Note: the PDK is modified. The flow below ran on IHP SG13G2 with a modified .lib file, in which the cells' delays, pin capacitances and power were randomly rescaled. The results are therefore not those of the original IHP SG13G2. The other PDK files (.lef, .gds, wire RC) are unchanged.

<file path="src/rtl/add_cla_pipe_if.sv">
// Operand/result bus of the pipelined CLA adder.
// The slave modport is the adder's view; the master modport is the producer/consumer side.
interface add_cla_pipe_if #(
  parameter int WIDTH = 32
);
  logic             in_valid;
  logic             in_ready;
  logic [WIDTH-1:0] a;
  logic [WIDTH-1:0] b;
  logic             cin;
  logic             op_sub;
  logic             out_valid;
  logic             out_ready;
  logic [WIDTH-1:0] sum;
  logic             cout;
  logic             ovf;
  logic             zero;

  modport master (
    output in_valid, a, b, cin, op_sub, out_ready,
    input  in_ready, out_valid, sum, cout, ovf, zero
  );

  modport slave (
    input  in_valid, a, b, cin, op_sub, out_ready,
    output in_ready, out_valid, sum, cout, ovf, zero
  );
endinterface

</file>
<file path="src/rtl/add_cla_pipe.sv">
// Pipelined carry-lookahead adder/subtractor: one SEG-bit lookahead segment per stage,
// carry registered between stages, global stall when the result is not taken.
module add_cla_pipe #(
  parameter int WIDTH = 32,
  parameter int SEG   = 8
) (
  input  logic         clk,
  input  logic         rst,
  add_cla_pipe_if.slave bus
);

  localparam int NSEG = WIDTH / SEG;
  localparam int NGRP = SEG / 4;

  generate
    if ((SEG < 4) || ((SEG % 4) != 0) || ((WIDTH % SEG) != 0)) begin : g_bad_params
      $error("add_cla_pipe: WIDTH must be a multiple of SEG, and SEG a multiple of 4");
    end
  endgenerate

  // Returns {carry into segment MSB, carry out, sum}; carries are flattened lookahead terms.
  function automatic logic [SEG+1:0] claSeg(input logic [SEG-1:0] x,
                                            input logic [SEG-1:0] y,
                                            input logic           ci);
    logic [SEG-1:0]  g;
    logic [SEG-1:0]  p;
    logic [NGRP-1:0] gg;
    logic [NGRP-1:0] gp;
    logic [NGRP:0]   gc;
    logic [SEG:0]    c;
    logic            term;
    g  = x & y;
    p  = x ^ y;
    gg = '0;
    gp = '0;
    gc = '0;
    c  = '0;
    for (int j = 0; j < NGRP; j++) begin
      gp[j] = &p[4*j +: 4];
      gg[j] = g[4*j+3] | (p[4*j+3] & g[4*j+2]) | ((&p[4*j+2 +: 2]) & g[4*j+1])
            | ((&p[4*j+1 +: 3]) & g[4*j]);
    end
    for (int j = 0; j <= NGRP; j++) begin
      term = ci;
      for (int m = 0; m < j; m++) term &= gp[m];
      gc[j] = term;
      for (int i = 0; i < j; i++) begin
        term = gg[i];
        for (int m = i + 1; m < j; m++) term &= gp[m];
        gc[j] |= term;
      end
    end
    for (int j = 0; j < NGRP; j++) begin
      for (int i = 0; i < 4; i++) begin
        term = gc[j];
        for (int m = 0; m < i; m++) term &= p[4*j+m];
        c[4*j+i] = term;
        for (int n = 0; n < i; n++) begin
          term = g[4*j+n];
          for (int m = n + 1; m < i; m++) term &= p[4*j+m];
          c[4*j+i] |= term;
        end
      end
    end
    c[SEG] = gc[NGRP];
    return {c[SEG-1], c[SEG], p ^ c[SEG-1:0]};
  endfunction

  logic [NSEG-1:0]  valid_q;
  logic [NSEG-1:0]  valid_d;
  logic             carry_q  [NSEG];
  logic             carry_d  [NSEG];
  logic [WIDTH-1:0] aSkew_q  [NSEG];
  logic [WIDTH-1:0] aSkew_d  [NSEG];
  logic [WIDTH-1:0] bSkew_q  [NSEG];
  logic [WIDTH-1:0] bSkew_d  [NSEG];
  logic [WIDTH-1:0] sumSeg_q [NSEG];
  logic [WIDTH-1:0] sumSeg_d [NSEG];
  logic             cout_q, cout_d;
  logic             ovf_q, ovf_d;
  logic             zero_q, zero_d;

  logic [WIDTH-1:0] aSrc [NSEG];
  logic [WIDTH-1:0] bSrc [NSEG];
  logic [WIDTH-1:0] sSrc [NSEG];
  logic             cSrc [NSEG];
  logic [NSEG-1:0]  vSrc;
  logic             stall;
  logic             advance;

  assign stall   = valid_q[NSEG-1] & ~bus.out_ready;
  assign advance = ~stall;

  // Stage 0 takes the preprocessed operands; later stages take the previous stage's registers.
  always_comb begin
    aSrc[0] = bus.a;
    bSrc[0] = bus.op_sub ? ~bus.b : bus.b;
    cSrc[0] = bus.cin ^ bus.op_sub;
    sSrc[0] = '0;
    vSrc[0] = bus.in_valid;
    for (int k = 1; k < NSEG; k++) begin
      aSrc[k] = aSkew_q[k-1];
      bSrc[k] = bSkew_q[k-1];
      cSrc[k] = carry_q[k-1];
      sSrc[k] = sumSeg_q[k-1];
      vSrc[k] = valid_q[k-1];
    end
  end

  always_comb begin
    logic [SEG+1:0] segRes;
    segRes  = '0;
    valid_d = vSrc;
    cout_d  = 1'b0;
    ovf_d   = 1'b0;
    for (int k = 0; k < NSEG; k++) begin
      segRes                       = claSeg(aSrc[k][k*SEG +: SEG], bSrc[k][k*SEG +: SEG], cSrc[k]);
      aSkew_d[k]                   = aSrc[k];
      bSkew_d[k]                   = bSrc[k];
      carry_d[k]                   = segRes[SEG];
      sumSeg_d[k]                  = sSrc[k];
      sumSeg_d[k][k*SEG +: SEG]    = segRes[SEG-1:0];
      if (k == NSEG - 1) begin
        cout_d = segRes[SEG];
        ovf_d  = segRes[SEG+1] ^ segRes[SEG];
      end
    end
    zero_d = (sumSeg_d[NSEG-1] == '0);
  end

  // Every pipeline register, valid bits included, freezes together while the output is stalled.
  always_ff @(posedge clk or posedge rst) begin
    if (rst) begin
      valid_q <= '0;
      cout_q  <= 1'b0;
      ovf_q   <= 1'b0;
      zero_q  <= 1'b0;
      for (int k = 0; k < NSEG; k++) begin
        carry_q[k]  <= 1'b0;
        aSkew_q[k]  <= '0;
        bSkew_q[k]  <= '0;
        sumSeg_q[k] <= '0;
      end
    end else if (advance) begin
      valid_q <= valid_d;
      cout_q  <= cout_d;
      ovf_q   <= ovf_d;
      zero_q  <= zero_d;
      for (int k = 0; k < NSEG; k++) begin
        carry_q[k]  <= carry_d[k];
        aSkew_q[k]  <= aSkew_d[k];
        bSkew_q[k]  <= bSkew_d[k];
        sumSeg_q[k] <= sumSeg_d[k];
      end
    end
  end

  assign bus.in_ready  = advance;
  assign bus.out_valid = valid_q[NSEG-1];
  assign bus.sum       = sumSeg_q[NSEG-1];
  assign bus.cout      = cout_q;
  assign bus.ovf       = ovf_q;
  assign bus.zero      = zero_q;

endmodule

</file>
<file path="src/flat_wrapper.sv">
// flat-port wrapper written by rule: the top's interface ports become plain ports
module add_cla_pipe_flat 
#(
  parameter int WIDTH = 32,
  parameter int SEG   = 8
)
  (clk, rst, bus_in_valid, bus_a, bus_b, bus_cin, bus_op_sub, bus_out_ready, bus_in_ready, bus_out_valid, bus_sum, bus_cout, bus_ovf, bus_zero);
  add_cla_pipe_if #(.WIDTH(WIDTH)) bus_i ();
  input  logic clk;
  input  logic rst;
  input wire logic [$bits(bus_i.in_valid)-1:0] bus_in_valid;
  input wire logic [$bits(bus_i.a)-1:0] bus_a;
  input wire logic [$bits(bus_i.b)-1:0] bus_b;
  input wire logic [$bits(bus_i.cin)-1:0] bus_cin;
  input wire logic [$bits(bus_i.op_sub)-1:0] bus_op_sub;
  input wire logic [$bits(bus_i.out_ready)-1:0] bus_out_ready;
  output wire logic [$bits(bus_i.in_ready)-1:0] bus_in_ready;
  output wire logic [$bits(bus_i.out_valid)-1:0] bus_out_valid;
  output wire logic [$bits(bus_i.sum)-1:0] bus_sum;
  output wire logic [$bits(bus_i.cout)-1:0] bus_cout;
  output wire logic [$bits(bus_i.ovf)-1:0] bus_ovf;
  output wire logic [$bits(bus_i.zero)-1:0] bus_zero;
  assign bus_i.in_valid = bus_in_valid;
  assign bus_i.a = bus_a;
  assign bus_i.b = bus_b;
  assign bus_i.cin = bus_cin;
  assign bus_i.op_sub = bus_op_sub;
  assign bus_i.out_ready = bus_out_ready;
  assign bus_in_ready = bus_i.in_ready;
  assign bus_out_valid = bus_i.out_valid;
  assign bus_sum = bus_i.sum;
  assign bus_cout = bus_i.cout;
  assign bus_ovf = bus_i.ovf;
  assign bus_zero = bus_i.zero;
  add_cla_pipe #(.WIDTH(WIDTH), .SEG(SEG)) u_core (.clk(clk), .rst(rst), .bus(bus_i));
endmodule
</file>
<file path="config.mk">
export PLATFORM = ihp-sg13g2
export DESIGN_NAME = add_cla_pipe_flat
export DESIGN_NICKNAME = d
export VERILOG_FILES = /design/src/rtl/add_cla_pipe_if.sv /design/src/rtl/add_cla_pipe.sv /design/src/flat_wrapper.sv
export SDC_FILE = /design/constraint.sdc
export NUM_CORES = 1
export LEC_CHECK = 0
export BUFFER_PORTS_ARGS = -buffer_cell sg13g2_buf_2
export CAP_MARGIN = 20
export CORE_MARGIN = 35
export CORE_UTILIZATION = 45
export DETAILED_ROUTE_END_ITERATION = 6
export LIB_FILES = /design/modified/sg13g2_stdcell_typ_1p20V_25C.lib
export PLACE_DENSITY = 0.7
export SLEW_MARGIN = 20
export SYNTH_ARGS = -nofsm -noshare
export SYNTH_HDL_FRONTEND = slang
export SYNTH_SLANG_ARGS = --single-unit
export TNS_END_PERCENT = 5
</file>
<file path="constraint.sdc">
create_clock -name clk -period 4.3 [get_ports clk]
set_input_delay 0.43 -clock clk [delete_from_list [all_inputs] [get_ports clk]]
set_output_delay 0.43 -clock clk [all_outputs]
set_load 0.02 [all_outputs]
</file>
<file path="ihp-sg13g2_excerpts/config.mk">
# From ihp-sg13g2/config.mk (excerpt)
# The design's config.mk overrides what is set with ?=.
export DONT_USE_CELLS += \
sg13g2_lgcp_1 \
sg13g2_sighold \
sg13g2_slgcp_1 \
sg13g2_dfrbp_2
export CORE_MARGIN ?= 17.5
export PLACE_DENSITY ?= 0.65
export MIN_ROUTING_LAYER    ?= Metal2
export MAX_ROUTING_LAYER    ?= Metal5
</file>
<file path="ihp-sg13g2_excerpts/tech.lef">
# From ihp-sg13g2/lef/sg13g2_tech.lef (excerpt)
LAYER Metal2
  TYPE ROUTING ;
  DIRECTION VERTICAL ;
  PITCH 0.48 ;
  WIDTH 0.20 ;
END Metal2
LAYER Metal3
  TYPE ROUTING ;
  DIRECTION HORIZONTAL ;
  PITCH 0.42 ;
  WIDTH 0.20 ;
END Metal3
LAYER Metal4
  TYPE ROUTING ;
  DIRECTION VERTICAL ;
  PITCH 0.48 ;
  WIDTH 0.20 ;
END Metal4
LAYER Metal5
  TYPE ROUTING ;
  DIRECTION HORIZONTAL ;
  PITCH 0.42 ;
  WIDTH 0.20 ;
END Metal5
# From ihp-sg13g2/lef/sg13g2_stdcell.lef (excerpt)
SITE CoreSite
  CLASS CORE ;
  SIZE 0.48 BY 3.78 ;
END CoreSite
</file>
<file path="ihp-sg13g2_excerpts/setRC.tcl">
# From ihp-sg13g2/setRC.tcl (excerpt)
# kohm/um and pF/um, for estimates until the routed wires are extracted.
set_layer_rc -layer Metal2 -resistance 2.53519E-03 -capacitance 1.69121E-04
set_layer_rc -layer Metal3 -resistance 1.54329E-03 -capacitance 1.82832E-04
set_layer_rc -layer Metal4 -resistance 6.31424E-04 -capacitance 1.66454E-04
set_layer_rc -layer Metal5 -resistance 6.84051E-04 -capacitance 8.57431E-05
set_wire_rc -signal -resistance 2.07259E-03 -capacitance 1.73072E-04
set_wire_rc -clock -resistance 2.48603E-03 -capacitance 1.44812E-04
</file>
<file path="ihp-sg13g2_excerpts/modified/cells.lib">
/* modified .lib (not the original values) */
/* Excerpt of the modified library that the flow read. It holds, for a selection of cell families,
   the type with the most total area after synthesis. Some cells of the worst setup path after
   layout are included. Delay tables are given for some arcs of that path, cut to the rows and
   columns near its slews and loads. Where several tables fit an arc's edges, the slowest sets its
   delay; tables that set no delay on this path are left out. The other tables are samples, cut to
   their first index points. Everything else is left out. */
/* /design/modified/sg13g2_stdcell_typ_1p20V_25C.lib (modified) */
library (sg13g2_stdcell_typ_1p20V_25C) {
  delay_model : table_lookup;
  capacitive_load_unit (1,pf);
  leakage_power_unit : "1pW";
  time_unit : "1ns";
  voltage_unit : "1V";
  input_threshold_pct_fall : 50;
  input_threshold_pct_rise : 50;
  nom_voltage : 1.2;
  output_threshold_pct_fall : 50;
  output_threshold_pct_rise : 50;
  slew_lower_threshold_pct_fall : 20;
  slew_lower_threshold_pct_rise : 20;
  slew_upper_threshold_pct_fall : 80;
  slew_upper_threshold_pct_rise : 80;
  power_lut_template (POWER_7x7ds1) {
    variable_1 : input_transition_time;
    variable_2 : total_output_net_capacitance;
  }
  lu_table_template (TIMING_DELAY_7x7ds1) {
    variable_1 : input_net_transition;
    variable_2 : total_output_net_capacitance;
  }
  power_lut_template (passive_POWER_7x1ds1) {
    variable_1 : input_transition_time;
  }
  cell (sg13g2_a21oi_1) {
    area : 9.072;
    cell_leakage_power : 75.5548;
    pin (Y) {
      direction : "output";
      function : "!((A1*A2)+B1)";
    }
    pin (A1) {
      direction : "input";
      capacitance : 0.0030742;
    }
    pin (A2) {
      direction : "input";
      capacitance : 0.00311048;
    }
    pin (B1) {
      direction : "input";
      capacitance : 0.00293586;
    }
  }
  cell (sg13g2_a22oi_1) {
    area : 10.8486;
    pin (Y) {
      direction : "output";
      function : "!((A1*A2)+(B1*B2))";
      timing () {
        related_pin : "A2";
        timing_sense : negative_unate;
        timing_type : combinational;
        when : "(A1 * B1)";
        cell_fall (TIMING_DELAY_7x7ds1) {
          index_1 ("0.0186, 0.0966, 0.174, 0.3294");
          index_2 ("0.001, 0.0234");
          values ( \
            "0.0585426, 0.173456", \
            "0.095071, 0.218628", \
            "0.119922, 0.258146", \
            "0.155433, 0.323498" \
          );
        }
      }
    }
    pin (A1) {
      direction : "input";
      capacitance : 0.00316568;
    }
    pin (A2) {
      direction : "input";
      capacitance : 0.0031576;
    }
    pin (B1) {
      direction : "input";
      capacitance : 0.00309863;
    }
    pin (B2) {
      direction : "input";
      capacitance : 0.0030757;
    }
  }
  cell (sg13g2_and2_1) {
    area : 9.072;
    cell_leakage_power : 107.336;
    pin (X) {
      direction : "output";
      function : "(A*B)";
      timing () {
        related_pin : "A";
        timing_sense : positive_unate;
        timing_type : combinational;
        cell_rise (TIMING_DELAY_7x7ds1) {
          index_1 ("0.0186, 0.0966, 0.174");
          index_2 ("0.001, 0.0234");
          values ( \
            "0.0590048, 0.120223", \
            "0.0876536, 0.149738", \
            "0.106454, 0.169274" \
          );
        }
      }
    }
    pin (A) {
      direction : "input";
      capacitance : 0.00203405;
    }
    pin (B) {
      direction : "input";
      capacitance : 0.0020289;
    }
  }
  cell (sg13g2_buf_1) {
    area : 7.2576;
    cell_leakage_power : 87.1504;
    pin (X) {
      direction : "output";
      function : "A";
    }
    pin (A) {
      direction : "input";
      capacitance : 0.00194652;
    }
  }
  cell (sg13g2_buf_2) {
    area : 9.072;
    pin (X) {
      direction : "output";
      function : "A";
      timing () {
        related_pin : "A";
        timing_sense : positive_unate;
        timing_type : combinational;
        cell_fall (TIMING_DELAY_7x7ds1) {
          index_1 ("0.0186, 0.0966, 0.174");
          index_2 ("0.001, 0.0468");
          values ( \
            "0.0586058, 0.117665", \
            "0.0934356, 0.153743", \
            "0.116335, 0.178471" \
          );
        }
      }
    }
    pin (A) {
      direction : "input";
      capacitance : 0.00225256;
    }
  }
  cell (sg13g2_dfrbpq_1) {
    area : 48.9888;
    cell_leakage_power : 301.204;
    pin (Q) {
      direction : "output";
      function : "IQ";
      timing () {
        related_pin : "CLK";
        timing_sense : non_unate;
        timing_type : rising_edge;
        cell_rise (TIMING_DELAY_7x7ds1) {
          index_1 ("0.0186, 0.0966");
          index_2 ("0.001, 0.0234, 0.039");
          values ( \
            "0.206332, 0.292454, 0.349631", \
            "0.255926, 0.342807, 0.400137" \
          );
        }
      }
    }
    pin (CLK) {
      direction : "input";
      capacitance : 0.00276968;
      internal_power () {
        rise_power (passive_POWER_7x1ds1) {
          index_1 ("0.0186, 0.0966, 0.174");
          values ( \
            "0.00729089, 0.00703593, 0.00705335" \
          );
        }
      }
    }
    pin (D) {
      direction : "input";
      capacitance : 0.00141962;
    }
    pin (RESET_B) {
      direction : "input";
      capacitance : 0.00508666;
    }
    ff (IQ,IQN) {
      clear : "RESET_B'";
      clocked_on : "CLK";
      next_state : "D";
    }
  }
  cell (sg13g2_inv_1) {
    area : 5.4432;
    cell_leakage_power : 37.1719;
    pin (Y) {
      direction : "output";
      function : "!(A)";
      timing () {
        related_pin : "A";
        timing_sense : negative_unate;
        timing_type : combinational;
        cell_rise (TIMING_DELAY_7x7ds1) {
          index_1 ("0.0186, 0.0966, 0.174");
          index_2 ("0.001, 0.0234, 0.039");
          values ( \
            "0.0180969, 0.0747093, 0.112761", \
            "0.0350534, 0.112094, 0.151661", \
            "0.0435242, 0.141706, 0.185889" \
          );
        }
      }
    }
    pin (A) {
      direction : "input";
      capacitance : 0.00206456;
    }
  }
  cell (sg13g2_mux2_1) {
    area : 18.144;
    cell_leakage_power : 123.169;
    pin (X) {
      direction : "output";
      function : "(!S*A0)+(S*A1)";
      timing () {
        related_pin : "A0";
        timing_sense : positive_unate;
        timing_type : combinational;
        cell_rise (TIMING_DELAY_7x7ds1) {
          index_1 ("0.0186, 0.0966");
          index_2 ("0.001, 0.0234");
          values ( \
            "0.115088, 0.217964", \
            "0.166823, 0.270183" \
          );
        }
      }
      internal_power () {
        related_pin : "S";
        rise_power (POWER_7x7ds1) {
          index_1 ("0.0186, 0.0966, 0.174");
          index_2 ("0.001, 0.0234");
          values ( \
            "0.0058999, 0.00614729", \
            "0.00584053, 0.00607537", \
            "0.00582025, 0.00600907" \
          );
        }
      }
    }
    pin (A0) {
      direction : "input";
      capacitance : 0.00250249;
    }
    pin (A1) {
      direction : "input";
      capacitance : 0.00259615;
    }
    pin (S) {
      direction : "input";
      capacitance : 0.00454528;
    }
  }
  cell (sg13g2_nand2_1) {
    area : 7.2576;
    cell_leakage_power : 65.8089;
    pin (Y) {
      direction : "output";
      function : "!(A*B)";
    }
    pin (A) {
      direction : "input";
      capacitance : 0.00271277;
    }
    pin (B) {
      direction : "input";
      capacitance : 0.00279943;
    }
  }
  cell (sg13g2_nand2_2) {
    area : 10.8864;
    pin (Y) {
      direction : "output";
      function : "!(A*B)";
      timing () {
        related_pin : "A";
        timing_sense : negative_unate;
        timing_type : combinational;
        cell_rise (TIMING_DELAY_7x7ds1) {
          index_1 ("0.0966, 0.174, 0.3294");
          index_2 ("0.001, 0.0468");
          values ( \
            "0.0658625, 0.218605", \
            "0.0809912, 0.275407", \
            "0.0991285, 0.36394" \
          );
        }
      }
    }
    pin (A) {
      direction : "input";
      capacitance : 0.00525612;
    }
    pin (B) {
      direction : "input";
      capacitance : 0.00537034;
    }
  }
  cell (sg13g2_nor2_1) {
    area : 7.2576;
    cell_leakage_power : 57.2172;
    pin (Y) {
      direction : "output";
      function : "!(A+B)";
      timing () {
        related_pin : "A";
        timing_sense : negative_unate;
        timing_type : combinational;
        cell_rise (TIMING_DELAY_7x7ds1) {
          index_1 ("0.0186, 0.0966, 0.174");
          index_2 ("0.001, 0.0234, 0.039");
          values ( \
            "0.0465622, 0.191938, 0.291593", \
            "0.0728278, 0.226484, 0.326474", \
            "0.0870995, 0.256628, 0.357893" \
          );
        }
      }
    }
    pin (A) {
      direction : "input";
      capacitance : 0.00240214;
    }
    pin (B) {
      direction : "input";
      capacitance : 0.00230606;
    }
  }
  cell (sg13g2_o21ai_1) {
    area : 9.072;
    cell_leakage_power : 69.652;
    pin (Y) {
      direction : "output";
      function : "!((A1+A2)*B1)";
      timing () {
        related_pin : "A2";
        timing_sense : negative_unate;
        timing_type : combinational;
        cell_rise (TIMING_DELAY_7x7ds1) {
          index_1 ("0.0186, 0.0966");
          index_2 ("0.001, 0.0234");
          values ( \
            "0.0883105, 0.32671", \
            "0.132725, 0.380508" \
          );
        }
      }
    }
    pin (A1) {
      direction : "input";
      capacitance : 0.00316926;
    }
    pin (A2) {
      direction : "input";
      capacitance : 0.00314016;
    }
    pin (B1) {
      direction : "input";
      capacitance : 0.00301705;
    }
  }
  cell (sg13g2_or2_1) {
    area : 9.072;
    cell_leakage_power : 87.3202;
    pin (X) {
      direction : "output";
      function : "(A+B)";
    }
    pin (A) {
      direction : "input";
      capacitance : 0.00222187;
    }
    pin (B) {
      direction : "input";
      capacitance : 0.00206741;
    }
  }
  cell (sg13g2_or4_1) {
    area : 14.5152;
    pin (X) {
      direction : "output";
      function : "(A+B+C+D)";
      timing () {
        related_pin : "A";
        timing_sense : positive_unate;
        timing_type : combinational;
        cell_fall (TIMING_DELAY_7x7ds1) {
          index_1 ("0.0966, 0.174");
          index_2 ("0.001, 0.0234, 0.039");
          values ( \
            "0.346391, 0.488113, 0.556218", \
            "0.37718, 0.519923, 0.587454" \
          );
        }
      }
    }
    pin (A) {
      direction : "input";
      capacitance : 0.00232906;
    }
    pin (B) {
      direction : "input";
      capacitance : 0.00224744;
    }
    pin (C) {
      direction : "input";
      capacitance : 0.00221795;
    }
    pin (D) {
      direction : "input";
      capacitance : 0.00214406;
    }
  }
  cell (sg13g2_xnor2_1) {
    area : 14.5152;
    cell_leakage_power : 163.604;
    pin (Y) {
      direction : "output";
      function : "!(A^B)";
      timing () {
        related_pin : "A";
        timing_sense : non_unate;
        timing_type : combinational;
        cell_fall (TIMING_DELAY_7x7ds1) {
          index_1 ("0.0966, 0.174, 0.3294, 0.6408");
          index_2 ("0.001, 0.0234");
          values ( \
            "0.0933594, 0.218445", \
            "0.11609, 0.257012", \
            "0.147478, 0.320859", \
            "0.188321, 0.42105" \
          );
        }
      }
      internal_power () {
        related_pin : "B";
        rise_power (POWER_7x7ds1) {
          index_1 ("0.0186, 0.0966, 0.174");
          index_2 ("0.001, 0.0234");
          values ( \
            "0.00588645, 0.00586198", \
            "0.00563693, 0.00575359", \
            "0.00564106, 0.0057639" \
          );
        }
      }
    }
    pin (A) {
      direction : "input";
      capacitance : 0.00511583;
    }
    pin (B) {
      direction : "input";
      capacitance : 0.00463036;
    }
  }
}
</file>
(results with the modified .lib)
; ---- Use of the excerpt's cells after synthesis
[synth_cell_usage]
columns = cell, n, total_area_um2
row1 = dfrbpq_1, 186, 9111.9
row2 = mux2_1, 123, 2231.7
row3 = xnor2_1, 68, 987.0
row4 = o21ai_1, 69, 626.0
row5 = nand2_1, 82, 595.1
row6 = nor2_1, 43, 312.1
row7 = buf_1, 38, 275.8
row8 = a21oi_1, 30, 272.2
row9 = inv_1, 13, 70.8
row10 = and2_1, 7, 63.5
row11 = a22oi_1, 5, 54.2
row12 = or2_1, 5, 45.4
row13 = or4_1, 2, 29.0
row14 = nand2_2, 1, 10.9
row15 = other types (23), 106, 1467.8
row16 = total, 778, 16153.4

; ---- Worst setup path after layout, arc by arc
; With extracted wires. A load is pins plus wire; the timer also models wire resistance, so a delay can differ from the table's value at that load.
[layout_launch]
path_kind = input port to flip-flop
input_arrival_ns = 0.4300
[layout_arcs]
columns = cell, pins, edge_in_out, input_wire_delay_ns, in_slew_ns, fanout, output_load_pF, cell_delay_ns
row1 = buf_2, A -> X, fall -> fall, 0.0002, 0.0003, 4, 0.0184, 0.0725
row2 = buf_1, A -> X, fall -> fall, 0.0004, 0.0379, 6, 0.0385, 0.1436
row3 = a21oi_1, B1 -> Y, fall -> rise, 0.0005, 0.1192, 2, 0.0074, 0.1433
row4 = a22oi_1, A2 -> Y, rise -> fall, 0.0000, 0.1234, 2, 0.0097, 0.1535
row5 = or4_1, A -> X, fall -> fall, 0.0000, 0.1057, 5, 0.0285, 0.5136
row6 = nand2_2, A -> Y, fall -> rise, 0.0006, 0.1935, 1, 0.0035, 0.0943
row7 = nand4_1, B -> Y, rise -> fall, 0.0000, 0.0798, 4, 0.0221, 0.4449
row8 = a221oi_1, A1 -> Y, fall -> rise, 0.0001, 0.4517, 3, 0.0144, 0.4068
row9 = xnor2_1, A -> Y, rise -> fall, 0.0001, 0.3070, 1, 0.0044, 0.1687
row10 = o21ai_1, A2 -> Y, fall -> rise, 0.0000, 0.0915, 1, 0.0031, 0.1528
[layout_path_end]
t_arrival_ns = 2.7260
t_required_ns = 4.4369
setup_slack_ns = 1.7109

(results with the modified .lib)
==> impl_metrics.yaml <==
grt:
  grt_pass1_wl_um: 42180
  grt_max_degree: 17
  grt_pass1_vias: 6183
  grt.metal4_usage: 0
  antenna_found_initial: 0
  grt_overflow: 0
  grtUsagemetal3: 0.08620
  grtUsageTotal: 0.05345
  grt_use_metal2: 0.1321
  grt-busiest-layer: "Metal2"
timing:
  rsz0062_at_grt: "false"
  drv_fanout: 1
  finalHoldViolCount: 0
  setup_viol: 0
  finalCritPeriodShare: 0.6021
  fmax_mhz: 386.2
  worst_pin_slew_ns: 0.4517
  period_needed_ns: 2.589
  skew_ns: 0.004748
  drv_slew: 0
  setup_tns_ns: 0
  fin_ws_ns: 1.711
  slew_headroom: 0.8199
layout:
  num_antenna_cells: 0
  final_area_sq_um: 18690
  fin_nets: 1034
  drive_gt1_frac: 0.1777
  area_growth_syn_to_layout_pct: 15.73
  fillers: 1871
synth:
  syn_nets: 848
  ys.flop_type: "dfrbpq_1"
  syn-cell-area_sq_um: 16150
  synth_warnings: 1
  synth.avg_cell_area_sq_um: 20.76
  synth_area_leader_cell: "dfrbpq_1"
  synth_top_area_share: 0.5641
  synthesis.instances: 778
  synth_common_cells: "dfrbpq_1, mux2_1, nand2_1"
  ys_ff_latch: 186
  yosysUniqueCellTypes: 37
  yosys-top-cells-area: "dfrbpq_1, mux2_1, xnor2_1, o21ai_1, nand2_1"
  ys_seq_area_frac: 0.5641
  synth.most_common_cell: "dfrbpq_1"
clock_tree:
  cts_buffers: 49
  cts_sinks: 186
  clock_path_buffers: 3
  ctsHoldBuffers: 0
  cts_tree: "built"
  post-cts-setup-buffers: 0
  cts.reportedPaths.clkPinSlew_ns: 0.02
  cts_resized: 0
  ctsHtreeMaxLevel: 5
  worstSkewPairLatency_ns: 0.33
  cts_root_buf: "buf_8"
critical_path:
  path_max_fanout: 6
  startpoint_type: "input pin"
  end_kind: "flop"
  crit_type: "in -> reg"
  worstPathRequired_ns: 4.44
  crit_slowest_cell: "or4_1"
  slowest_delay_ns: 0.51
  crit_chain: "buf_2 -> buf_1 -> a21oi_1 -> a22oi_1 -> or4_1 -> nand2_2 -> nand4_1 -> a221oi_1 -> xnor2_1 -> o21ai_1"
  reg2reg_slack_ns: 2.16
  worstPathArrival_ns: 2.73
floorplan:
  tapCellCount: 0
  core-area_sq_um: 35030
  start_util: 0.4612
  die_x_um: 259.5
  die_height_um: 259.5
  top_level_ports: 107
  die_area_sq_um: 67320
  rows: 49
placed_design:
  globalplace.congestion: 0.5006
  port_buffers: 106
  post-place-ws_ns: 1.385
  dpl.hpwl_um: 21460
  dpl_cell_area_sq_um: 17100
power:
  power.density_nw_per_um2: 309.7
  peakVddDrop_v: 0.003035
  p_leak_uw: 0.6021
route:
  drc: 0
  initialDrtViolationCount: 238
  final_antenna_net_count: 0
  post_drt_wl_per_cell_um: 28.32
  detail_route.first_pass.iterations: 4
  viasPerCell: 6.040
  routed_wirelength_um: 27420
  vias: 5847
run_status:
  status: "complete, but fails checks"
  violations: "max-fanout violations"
hold_path:
  min_path_type: "in -> reg"
flow_run:
  drv_cap: 0
[sequential cells by signal, summed over array words and instances, names as in the netlist]
name / cells
u_core.bus.zero: 1
u_core.cSrc: 3
u_core.valid_q: 4
u_core.bus.ovf: 1
u_core.bus.sum: 32
u_core.aSkew_d: 48
u_core.bus.cout: 1
u_core.sSrc: 48
u_core.bSkew_d: 48
[critical path: cells and delay by family]
family	cells	cell delay (ns)
buffers and inverters	2	0.21
and+or+nand+nor	3	1.04
AOI/OAI and AO/OA	4	0.85
xor gates and xnor gates	1	0.17
[metrics by stage]
step	hold slack, ns	power (uW)	util	cells
final	0.3468	5789	0.5337	968
after CTS	0.3222	5862	0.5337	968
after detailed placement	0.3735	4075	0.4882	913
after floorplan	0.3531	3589	-	778
after global routing	0.3062	6173	0.5337	968
after global placement	0.3738	4034	0.4882	913
[per-layer routing]
metal	vias to the layer above	routed length [um]	part of all wire
Metal5	-	0	0
Metal4	0	487	0.018
Metal3	81	11980	0.44
Metal2	2586	14950	0.55
Metal1	3180	-	-
[cell usage in the layout, fill, tap and decap left out, types with 7 or more instances in the layout]
cell,Yosys,routed
a21oi_1,30,30
nor3_1,8,8
inv_1,13,13
xnor2_1,68,68
a21o_1,7,7
buf_16,3,16
buf_8,5,33
dfrbpq_1,186,186
nand2b_1,12,12
buf_2,0,107
a221oi_1,7,7
buf_1,38,78
o21ai_1,69,69
mux2_1,123,123
nor2_1,43,43
and2_1,7,7
xor2_1,25,25
nand2_1,82,82
[cell families after synthesis]
group,count (synthesis),synth area share
AND/OR/NAND/NOR,192,0.1002
flip-flops,186,0.5641
XOR/XNOR,93,0.08357
AO/OA/AOI/OAI,120,0.07255
multiplexers,123,0.1382
buffers and inverters,64,0.04145
[worst paths after layout]
kind	startpoint	endpoint	depth (start not counted)
setup / recovery	bus_op_sub	u_core.sSrc[71]	10
hold / removal	bus_a[26]	u_core.aSkew_d[90]	2
setup reg to reg	u_core.bSkew_d[73]	u_core.cSrc[1]	8
hold reg to reg	u_core.sSrc[70]	u_core.sSrc[70]	2
max in group asynchronous	rst	u_core.aSkew_d[61]	8
min in group asynchronous	rst	u_core.aSkew_d[85]	2
[where the power goes]
part	total (uW)	switching, uW	internal (uW)
sequential	2540	312	2230
combinational	1490	786	706
clock	1760	494	1270
total	5790	1590	4200
[final cells by class]
type	count	area (sq um)	area share
inverter	14	81.65	0.004368
clock buffer	55	1591	0.08512
multi-input combinational	528	6372	0.3409
timing repair buffer	185	1537	0.08221
sequential	186	9112	0.4874
Note: power is estimated with default switching activity, not from simulation.
